--- src/rtl/serial_sub_pkg.sv ---
// Shared types and defaults for the bit-serial subtraction controller.
package serial_sub_pkg;

    localparam int unsigned DEFAULT_WIDTH = 8;

    typedef enum logic [1:0] {
        ST_IDLE = 2'd0,
        ST_RUN  = 2'd1,
        ST_DONE = 2'd2
    } state_t;

endpackage

--- src/rtl/fs.sv ---
// Single-bit full subtractor: d = a - b - c, bo = borrow out.
module fs (
    input  logic a,
    input  logic b,
    input  logic c,
    output logic d,
    output logic bo
);

    assign d  = a ^ b ^ c;
    assign bo = (~a & b) | (~(a ^ b) & c);

endmodule

--- src/rtl/serial_sub_ctrl.sv ---
// Bit-serial A - B controller: LSB-first through one fs cell, start/busy/done handshake.
module serial_sub_ctrl
    import serial_sub_pkg::*;
#(
    parameter int unsigned WIDTH = DEFAULT_WIDTH
) (
    input  logic             clk,
    input  logic             rst_n,
    input  logic             start,
    input  logic [WIDTH-1:0] a_in,
    input  logic [WIDTH-1:0] b_in,
    output logic             busy,
    output logic             done,
    output logic [WIDTH-1:0] diff,
    output logic             borrow_out
);

    localparam int unsigned CNT_W = $clog2(WIDTH) + 1;
    localparam logic [CNT_W-1:0] LAST_CNT = CNT_W'(WIDTH - 1);

    state_t           state_q;
    logic [WIDTH-1:0] a_sh_q;
    logic [WIDTH-1:0] b_sh_q;
    logic             brw_q;
    logic [CNT_W-1:0] cnt_q;
    logic             cell_d;
    logic             cell_bo;
    logic [WIDTH-1:0] a_sh_next;

    fs u_fs (
        .a  (a_sh_q[0]),
        .b  (b_sh_q[0]),
        .c  (brw_q),
        .d  (cell_d),
        .bo (cell_bo)
    );

    // Result bits enter the top of the minuend register as its bits are consumed,
    // so after WIDTH shifts it holds the complete difference.
    assign a_sh_next = {cell_d, a_sh_q[WIDTH-1:1]};

    always_ff @(posedge clk or negedge rst_n) begin
        if (!rst_n) begin
            state_q    <= ST_IDLE;
            a_sh_q     <= '0;
            b_sh_q     <= '0;
            brw_q      <= 1'b0;
            cnt_q      <= '0;
            diff       <= '0;
            borrow_out <= 1'b0;
        end else begin
            unique case (state_q)
                ST_IDLE: begin
                    if (start) begin
                        a_sh_q  <= a_in;
                        b_sh_q  <= b_in;
                        brw_q   <= 1'b0;
                        cnt_q   <= '0;
                        state_q <= ST_RUN;
                    end
                end
                ST_RUN: begin
                    a_sh_q <= a_sh_next;
                    b_sh_q <= b_sh_q >> 1;
                    brw_q  <= cell_bo;
                    cnt_q  <= cnt_q + CNT_W'(1);
                    if (cnt_q == LAST_CNT) begin
                        diff       <= a_sh_next;
                        borrow_out <= cell_bo;
                        state_q    <= ST_DONE;
                    end
                end
                ST_DONE: state_q <= ST_IDLE;
                default: state_q <= ST_IDLE;
            endcase
        end
    end

    assign busy = (state_q == ST_RUN);
    assign done = (state_q == ST_DONE);

endmodule

--- config.mk ---
export PLATFORM = ihp-sg13g2
export DESIGN_NAME = serial_sub_ctrl
export DESIGN_NICKNAME = d
export VERILOG_FILES = /design/src/rtl/serial_sub_pkg.sv /design/src/rtl/fs.sv /design/src/rtl/serial_sub_ctrl.sv
export SDC_FILE = /design/constraint.sdc
export NUM_CORES = 1
export LEC_CHECK = 0
export BUFFER_PORTS_ARGS = -buffer_cell sg13g2_buf_2
export CORE_MARGIN = 20
export CORE_UTILIZATION = 30
export DETAILED_ROUTE_END_ITERATION = 12
export SYNTH_ARGS = -nofsm -noshare
export SYNTH_HDL_FRONTEND = slang
export SYNTH_SLANG_ARGS = --single-unit
--- constraint.sdc ---
create_clock -name clk -period 1.1 [get_ports clk]
set_input_delay 0.22 -clock clk [delete_from_list [all_inputs] [get_ports clk]]
set_output_delay 0.22 -clock clk [all_outputs]
set_load 0.03 [all_outputs]
# After elaboration in Yosys (flattened, before gate mapping)
# Index checks and enable logic that the tools add are counted.
# op_classes
addsub	1
n_eq_ne	5
n_mux	11
n_bitwise	7
reduce_logical	5
# ops
operator	n
$pmux W8 S2	2
$mux W8	2
$pmux W4 S2	1
$reduce_and A2 Y1	3
$add A4 B1 Y4 const B	1
$eq A4 B3 Y1 const B	1
$mux W2	2
$mux W4	1
$pmux W2 S2	1
$and A1 B1 Y1	2
$eq A2 B1 Y1 const B	1
$eq A2 B2 Y1 const B	1
$logic_not A2 Y1	1
$ne A2 B1 Y1 const B	1
$ne A2 B2 Y1 const B	1
$not A1 Y1	2
$pmux W1 S2	1
$reduce_bool A2 Y1	1
$xor A1 B1 Y1	2
$mux W1	1
$or A1 B1 Y1	1
# word_totals
reg_bits	32
wordCells	36

# Depth between registers and ports, before layout
# Gate-level depths: netlist (run 1).
# logic_depth
ltp_word	5
mapped_depth	6

# Modules after synthesis
# A second synthesis (run 1) with hierarchy kept.
# hier_totals
cells_unflattened	113
area_unflattened_um2	2814.1
# modules_own_cells
module	instances	cells_per_inst	area_each_um2	seq_area_each_um2
serial_sub_ctrl	1	108	2761.5	1567.6
fs	1	5	52.6	0.0

# Worst setup path after synthesis (run 1)
# Ideal clock, no wire load.
# synth_timing
path_type	flip-flop to flip-flop
from	register state_q[1]
to	register borrow_out
setup_time_ns	0.122
arrival_ns	0.771
slack_ns	0.207
stages_incl_launch_ff	7
period_less_slack_ns	0.893
cell_sequence	dfrbpq_1 > buf_16 > inv_8 > nand2_2 > nor3_2 > buf_8 > mux2_1
# synth_between
elab_chain_cells	2
# synth_lines
item	line_no	text
from (decl)	serial_sub_ctrl.sv:21	state_t state_q;
from (signal assigned)	serial_sub_ctrl.sv:44	state_q <= ST_IDLE;
from (signal assigned)	serial_sub_ctrl.sv:59	state_q <= ST_RUN;
from (signal assigned)	serial_sub_ctrl.sv:70	state_q <= ST_DONE;
$eq A2 B1 Y1	serial_sub_ctrl.sv:52	unique case (state_q)
$reduce_and A2 Y1 (no source line)	--	
to (signal assigned)	serial_sub_ctrl.sv:69	borrow_out <= cell_bo;
to (decl)	serial_sub_ctrl.sv:15	output logic borrow_out
# No other way between the ends.
# A chain may end at the register's enable or synchronous reset.

# Worst setup path after layout (run 1)
# layout_timing
from	register state_q[1]
to	output busy
# layout_between
elab_chain_cells	1
# layout_lines
item	line_no	text
$eq A2 B1 Y1	serial_sub_ctrl.sv:79	assign busy = (state_q == ST_RUN);
to (decl)	serial_sub_ctrl.sv:12	output logic busy,
# No other way between the ends.

==> flow_summary.toml, run 1 <==
[layout]
syn2layout_area_growth_pct = 15.6
fin_util_pct = 36.2
final.fill_count = 552
drive_gt1_share_pct = 26.0
fin_nets = 202
insertedDiodeCount = 0

[drt]
wl_per_cell_um = 26.6
drt.antenna.violating_nets = 0
viasPerCell = 5.86
drc = 0
routed_wl_um = 4820
drtIter0Drc = 27
first_pass_iters = 4
vias = 1060

[sta]
holdWs_ps = 209
rsz0062_at_grt = "no"
period_minus_slack_ps = 1030
finalClockSkew_ps = 3.63
fmax_mhz = 974
tightest_slew_ps = 241
setup_viol = 0
max-slew-margin-rel_pct = 90.4
maxSlewViolCount = 0
hold_viol_final = 0
fin_crit_sh_pct = 93.3
drv_fanout = 0
setup_tns_ps = 0

[clock_tree]
clk_latency_ps = 220
clockRootBuffer = "buf_4"
path_clk_slew_ps = 40
clock_path_buffers = 2
cts_tree = "done"
cts-buffers-inserted = 9
cts_hold_buf = 0
cts_setup_buffers = 0
cts.repair.resized = 1
htreeDepth = 3
cts_sinks = 32

[grt]
grt_max_degree = 9
grt_pass1_vias = 1186
grt_overflow = 0
grt_usage_pct = 3.96
grt_first_pass_wirelength_um = 7620
antenna_found_initial = 0

[synthesis]
yosysUniqueCellTypes = 22
synth_compound_area_share_pct = 15.6
synth_top_area_share_pct = 59.0
netlist_top_cells_count = "dfrbpq_1 (32), a22oi_1 (17), nand2_1 (17), o21ai_1 (17), mux2_1 (11)"
synth_nets = 152
syn_inst = 133
synthSimpleGateAreaFrac_pct = 9.84
synth_area_leader_cell = "dfrbpq_1"
yosys_warnings = 1
synthXorXnorAreaFrac_pct = 1.09
synth.area.top_cells = "dfrbpq_1 (59%), mux2_1 (7.5%), a22oi_1 (6.9%), o21ai_1 (5.8%), nand2_1 (4.6%)"
synth_area_per_cell_sq_um = 20.0
muxShareOfSynthArea_pct = 7.52
yosysSeqAreaShare_pct = 59.0
synth.ff_latch_count = 32
synth_ff_type = "dfrbpq_1"
yosysMostFrequentCell = "dfrbpq_1"
synth_comb_area_leader = "compound AO/OA/AOI/OAI gates"
synthesis.area_sq_um = 2660

[setup_path]
required_ps = 880
path_class = "flip-flop to output pin"
worstSetupEndpointType = "output pin"
crit_fanout = 5
cp-start-kind = "flip-flop"
r2r_slack_ps = 110
worstPathArrival_ps = 810

[floorplanning]
die_y_um = 134
die_width_um = 134
core_area_sq_um = 8490
dieArea_sq_um = 18000
ios = 30
tap_cells = 0
rows = 24
start_util_pct = 31.3

[run_status]
status = "finished, final reports clean"

[placement]
gp_congestion = 0.485
dp.final_hpwl_um = 3760
port_buffers = 29

[power]
power.leakage_nw = 353
power.density_nw_per_um2 = 1360
ir_drop_mv = 8.39

[hold_path]
hold_path_class = "primary input to flip-flop"

[flow_run]
drv_cap = 0
## where the power goes
group          switching (mW)  total [mW]  internal [mW]
logic                   0.611        1.15          0.541
clock network           0.250       0.548          0.298
registers               0.218        2.48           2.26
total                    1.08        4.18           3.10
## worst max-delay path, stage by stage (launching register included)
cell and delay, ps:
dfrbpq_2 240, inv_8 40, nand2_2 40, buf_1 110
inv_1 50, buf_2 110
## per-stage QoR
stage / instances / worst slack (ps) / instance area, sq um / power (mW)
after CTS: 181 / 21.0 / 3070 / 4.22
after global routing: 181 / 12.6 / 3070 / 4.39
after floorplan: 133 / 207 / 2660 / 3.31
after global placement: 172 / 147 / 2940 / 3.63
final: 181 / 73.5 / 3070 / 4.18
after detailed placement: 172 / 101 / 2940 / 3.67
## path summary, 6_finish.rpt
| path | from | to | depth (start not counted) |
|---|---|---|---|
| setup / recovery | state_q[1]$_DFFE_PN0P_ | busy | 5 |
| hold / removal | b_in[2] | b_sh_q[2]$_DFFE_PN0P_ | 3 |
| setup reg to reg | cnt_q[1]$_DFFE_PN0P_ | diff[7]$_DFFE_PN0P_ | 4 |
| hold reg to reg | b_sh_q[2]$_DFFE_PN0P_ | b_sh_q[2]$_DFFE_PN0P_ | 2 |
| max in group asynchronous | rst_n | b_sh_q[0]$_DFFE_PN0P_ | 2 |
| min in group asynchronous | rst_n | diff[1]$_DFFE_PN0P_ | 1 |
## sequential cells by signal (all words and copies together) (netlist names)
register,flops
brw_q,1
b_sh_q,8
cnt_q,4
diff,8
borrow_out,1
state_q,2
a_sh_q,8
## kinds of logic after synthesis
family          after synthesis
flops                        32
buf+inv                      15
mux                          11
compound gates               41
xor+xnor                      2
simple gates                 32
## per-layer routing
layer   track usage, %  up-vias  wire length [um]
Metal1               -      588                 -
Metal2            9.94      466              2570
Metal3            6.37        6              2220
Metal4               0        0                30
Metal5               0        -                 0
## cells in the final DEF (no fill, tap or decap), drive strengths merged, types with 3 or more instances in the layout
master	netlist	final
nor2b	4	4
dfrbpq	32	32
a21oi	4	4
inv	6	6
mux2	11	11
a22oi	17	17
a21o	3	3
nand2	18	18
buf	9	57
nor2	6	6
o21ai	17	17
## area by class of cell
type                            instances  area (sq um)  share of cell area [%]
Timing Repair Buffer                   48           421                    13.7
Inverter                                6          45.4                    1.48
Sequential cell                        32          1570                    51.2
Clock buffer                            9           131                    4.25
Multi-Input combinational cell         86           904                    29.4
No activity file was read; power rests on OpenSTA's default activity.
==> run 2, diff against run 1 <==
- clock period: 1.1 -> 0.9 ns (I/O delays scaled with it)
==> run 2 against run 1 <==
Design area is 4.5% higher. Count of clock-buffer cells in the layout stayed put. Sequential share of layout area is 2.2 points lower. Utilization is 1.6 points higher. Final cell count is 5.0% higher.
==> flow_summary.toml, run 2 (synthesized netlist as in run 1, its figures left out) <==
[run_status]
status = "finished, final reports clean"

[power]
power_mw = 5.25
internal_power_mw = 3.91
power.switching_mw = 1.35
seq_power_share_pct = 57.1
power.leakage_nw = 348
pwr-share-clk_pct = 12.8
switching_share_pct = 25.6
ir_drop_mv = 8.88
p_comb_share_pct = 30.1
power.density_nw_per_um2 = 1640

[layout]
insertedDiodeCount = 0
final_area_sq_um = 3210
mostFrequentLayoutCells = "buf_2 (32), dfrbpq_1 (30), buf_1 (18)"
final_common_cell = "buf_2"
reg_top3 = "a_sh_q x8, b_sh_q x8, diff x8"
syn2layout_area_growth_pct = 20.8
drive_gt1_share_pct = 29.5
fin_nets = 211

[sta]
setup_tns_ps = 0
setup_viol = 0
period_minus_slack_ps = 882
rsz0062_at_grt = "yes"
max-slew-margin-rel_pct = 90.9
hold_viol_final = 0
maxSlewViolCount = 0
finalClockSkew_ps = 3.46
tightest_slew_ps = 229
fmax_mhz = 1130
drv_fanout = 0
fin_crit_sh_pct = 98.0

[floorplanning]
dieArea_sq_um = 18000
die_y_um = 134
ios = 30
start_util_pct = 31.3
tap_cells = 0
rows = 24
core_area_sq_um = 8490
die_width_um = 134

[drt]
first_pass_iters = 4
vias = 1139
route.metal3.wl_um = 2400
wl_metal4_um = 49
drt.antenna.violating_nets = 0
wl_per_cell_um = 25.5
metal2Wirelength_um = 2400
drc = 0
viasPerCell = 5.99
drtIter0Drc = 46
routed_wl_um = 4850

[placement]
dp.final_hpwl_um = 3760
port_buffers = 29
gp_congestion = 0.484
placed_cell_area_sq_um = 2980

[grt]
grt_usage_pct = 3.95
grt_max_degree = 9
grt_first_pass_wirelength_um = 7420
grt_overflow = 0
antenna_found_initial = 0
grt_pass1_vias = 1205

[setup_path]
worstSetupEndpointType = "output pin"
r2r_start = "state_q[1]$_DFFE_PN0P_"
cp_num_buf_inv = 4
cp_top_family = "flip-flops"
worstPathArrival_ps = 700
r2r_slack_ps = 40
cp_common_cell = "buf_8"
worstRegToRegCells = 7
path_cells = "inv_8, nand2_2, buf_8, inv_4, buf_8"
cp-start-kind = "flip-flop"
cpPeakStageDelay_ps = 210
crit_fanout = 4
path_class = "flip-flop to output pin"
crit_slowest_cell = "dfrbpq_2"
required_ps = 720
timing.rr.end = "b_sh_q[6]$_DFFE_PN0P_"

[hold_path]
min_from = "b_in[5]"
min_path_cells = 3
hold_path_class = "primary input to flip-flop"
hold_end = "b_sh_q[5]$_DFFE_PN0P_"

[clock_tree]
cts_sinks = 32
clock_path_buffers = 2
cts_tree = "done"
path_clk_slew_ps = 40
htreeDepth = 3
cts-buffers-inserted = 9
clk_latency_ps = 220
clockRootBuffer = "buf_4"

[flow_run]
drv_cap = 0
run 2: cell count changes in the layout (fill, tap and decap cells not counted):
cell / previous run / this run
buf_1: 16 / 18
buf_2: 31 / 32
buf_4: 9 / 13
buf_8: 1 / 3
inv_1: 5 / 4
inv_4: 0 / 1
nor2_1: 6 / 5
nor2_2: 0 / 1
run 2: repair_timing:
item	4_1_cts	5_1_grt
resized for setup	11	5
endpoints found under the setup margin	2	11
hold buffers	0	0
setup buffers	2	1
run 2: worst max-delay path by stage:
stage,cells past startpoint,startpoint,endpoint
after floorplan,6,state_q[1]$_DFFE_PN0P_,borrow_out$_DFFE_PN0P_
after global placement,6,start,b_sh_q[3]$_DFFE_PN0P_
after detailed placement,4,state_q[0]$_DFFE_PN0P_,b_sh_q[6]$_DFFE_PN0P_
after CTS,5,state_q[1]$_DFFE_PN0P_,busy
after global routing,5,state_q[1]$_DFFE_PN0P_,busy
final,5,state_q[1]$_DFFE_PN0P_,busy
run 2: final cells by class:
class | count | area, sq um
Fill cell | 537 | 5280
Sequential cell | 32 | 1570
Timing Repair Buffer | 57 | 550
Clock buffer | 9 | 131
Multi-Input combinational cell | 86 | 907
Inverter | 6 | 50.8
run 2: routing by layer:
metal / share of wire, % / vias up / GRT usage, %
Metal1: - / 613 / -
Metal2: 50 / 512 / 9.32
Metal3: 49 / 14 / 6.77
Metal4: 1.0 / 0 / 0
Metal5: 0 / - / 0
run 2: stage by stage:
step	util, %	std cells	setup slack (ps)	hold WS [ps]
4_1_cts	37.4	189	2.23	154
6_report	37.8	190	17.9	170
5_1_grt	37.8	190	-34.8	151
3_3_place_gp	35.1	178	36.9	272
3_5_place_dp	35.1	178	17.1	278
2_1_floorplan	-	133	6.53	264
run 2: worst min-delay path, cell delays in order:
cell	delay [ps]
buf_2	60
a22oi_1	60
o21ai_1	50
run 2: power by group through the flow:
| stage | Combinational, mW | Clock, mW | Sequential (mW) |
|---|---|---|---|
| after floorplan | 0.903 | 0 | 3.14 |
| after global placement | 1.44 | 0 | 3.01 |
| after detailed placement | 1.47 | 0 | 3.03 |
| after CTS | 1.58 | 0.697 | 3.01 |
| after global routing | 1.73 | 0.747 | 3.05 |
| final | 1.58 | 0.673 | 3.00 |
==> run 3, diff against run 2 <==
- clock period: 0.9 -> 1 ns (I/O delays scaled with it)
==> run 3 against run 2 <==
Sequential power decreased by 9.0%. Flip-flop and latch count stayed put. Routed wire length decreased by 2.1%. Highest routed layer unchanged. Count of clock-buffer cells in the layout did not move. Total power is 12% lower. Critical endpoint unchanged.
==> flow_summary.toml, run 3 (synthesized netlist as in run 1, its figures left out) <==
[drt]
viasPerCell = 6.13
vias = 1121
wl_metal4_um = 58
drt.antenna.violating_nets = 0
drc = 0
drtIter0Drc = 30
wl_per_cell_um = 25.9
metal2Wirelength_um = 2360
routed_wl_um = 4750
first_pass_iters = 4
route.metal3.wl_um = 2320

[sta]
holdWs_ps = 191
period_minus_slack_ps = 953
tightest_slew_ps = 228
max-slew-margin-rel_pct = 90.9
finalWorstSetupSlack_ps = 47.0
setup_viol = 0
setup_tns_ps = 0
maxSlewViolCount = 0
fin_crit_sh_pct = 95.3
finalClockSkew_ps = 9.38
fmax_mhz = 1050
hold_viol_final = 0
drv_fanout = 0

[floorplanning]
start_util_pct = 31.3
die_y_um = 134
core_area_sq_um = 8490
ios = 30
die_width_um = 134
rows = 24
dieArea_sq_um = 18000
tap_cells = 0

[clock_tree]
cts-buffers-inserted = 9
clock_path_buffers = 2
clk_latency_ps = 220
clockRootBuffer = "buf_4"
cts_hold_buf = 0
cts_tree = "done"
cts_sinks = 32
htreeDepth = 3
path_clk_slew_ps = 40

[power]
ir_drop_mv = 9.76
power.leakage_nw = 348
power.density_nw_per_um2 = 1490

[grt]
grt_pass1_vias = 1221
grt_overflow = 0
antenna_found_initial = 0
grt_max_degree = 9
grt_usage_pct = 3.78
grt_first_pass_wirelength_um = 7280

[layout]
final.fill_count = 559
drive_gt1_share_pct = 26.8
reg_top3 = "a_sh_q x8, b_sh_q x8, diff x8"
insertedDiodeCount = 0
syn2layout_area_growth_pct = 16.7
fin_nets = 204
mostFrequentLayoutCells = "buf_2 (31), dfrbpq_1 (30), o21ai_1 (17), a22oi_1 (17), nand2_1 (17)"
multi_input_comb_area_sq_um = 904
sequential_cell_area_sq_um = 1570
final_common_cell = "buf_2"

[placement]
gp_congestion = 0.484
port_buffers = 29
place_ws_ps = 25.4
dp.final_hpwl_um = 3610

[setup_path]
path_class = "flip-flop to output pin"
worstPathArrival_ps = 750
crit_path_end = "busy"
timing.rr.end = "diff[2]$_DFFE_PN0P_"
cp-start-kind = "flip-flop"
required_ps = 800
startpoint = "state_q[1]$_DFFE_PN0P_"
r2r_slack_ps = 50
r2r_start = "cnt_q[0]$_DFFE_PN0P_"
worstSetupEndpointType = "output pin"
crit_fanout = 4
worstRegToRegCells = 4

[flow_run]
drv_cap = 0

[run_status]
status = "finished, final reports clean"

[hold_path]
hold_path_class = "primary input to flip-flop"
==> run 3: changes by cell type in the layout (fill, tap and decap cells not counted) <==
cell and change:
buf_1 -2, buf_4 -2, buf_8 -2, buf_2 -1, inv_1 +1, inv_4 -1, nor2_1 +1, nor2_2 -1
==> run 3: where the power goes <==
part	switching, mW	internal, mW
Sequential	0.246	2.49
Clock	0.290	0.328
Combinational	0.653	0.620
==> run 3: stage by stage <==
stage                     instances  utilization [%]  instance area [sq um]  power, mW
after global routing            183             36.5                   3100       4.86
after global placement          171             34.3                   2920       3.96
final                           183             36.5                   3100       4.63
after floorplan                 133                -                   2660       3.64
after CTS                       181             36.0                   3060       4.61
after detailed placement        171             34.3                   2920       3.98
==> run 3: timing repair <==
item / in CTS / in global routing
resized for setup: 2 / 5
endpoints found under the setup margin: 2 / 11
setup buffers: 1 / 2
pin swaps: 0 / 1
==> run 3: layout make-up <==
class	instances	area share, %
clock buffer	9	4.21
timing repair buffer	50	14.5
inverter	6	1.46
multi-input combinational	86	29.1
sequential	32	50.7
==> run 3: worst min path at each step <==
stage                          startpoint                     to  slack (ps)  depth (start not counted)
finish                            a_in[2]  a_sh_q[2]$_DFFE_PN0P_         190                          3
global route                      a_in[2]  a_sh_q[2]$_DFFE_PN0P_         170                          3
CTS                               a_in[2]  a_sh_q[2]$_DFFE_PN0P_         180                          3
detailed placement  b_sh_q[1]$_DFFE_PN0P_  b_sh_q[1]$_DFFE_PN0P_         280                          2
global placement    b_sh_q[1]$_DFFE_PN0P_  b_sh_q[1]$_DFFE_PN0P_         270                          2
floorplan           b_sh_q[1]$_DFFE_PN0P_  b_sh_q[1]$_DFFE_PN0P_         260                          2
==> run 3: worst max-delay path, cell delays in order (launching register included) <==
cell,delay [ps]
dfrbpq_2,210
inv_8,30
nand2_2,60
buf_8,90
inv_1,30
buf_4,100
==> run 3: metal layers <==
metal | vias to the layer above | global-route usage, % | share of wire, %
Metal1 | 592 | - | -
Metal2 | 518 | 8.79 | 50
Metal3 | 11 | 6.59 | 49
Metal4 | 0 | 0 | 1.2
Metal5 | - | 0 | 0
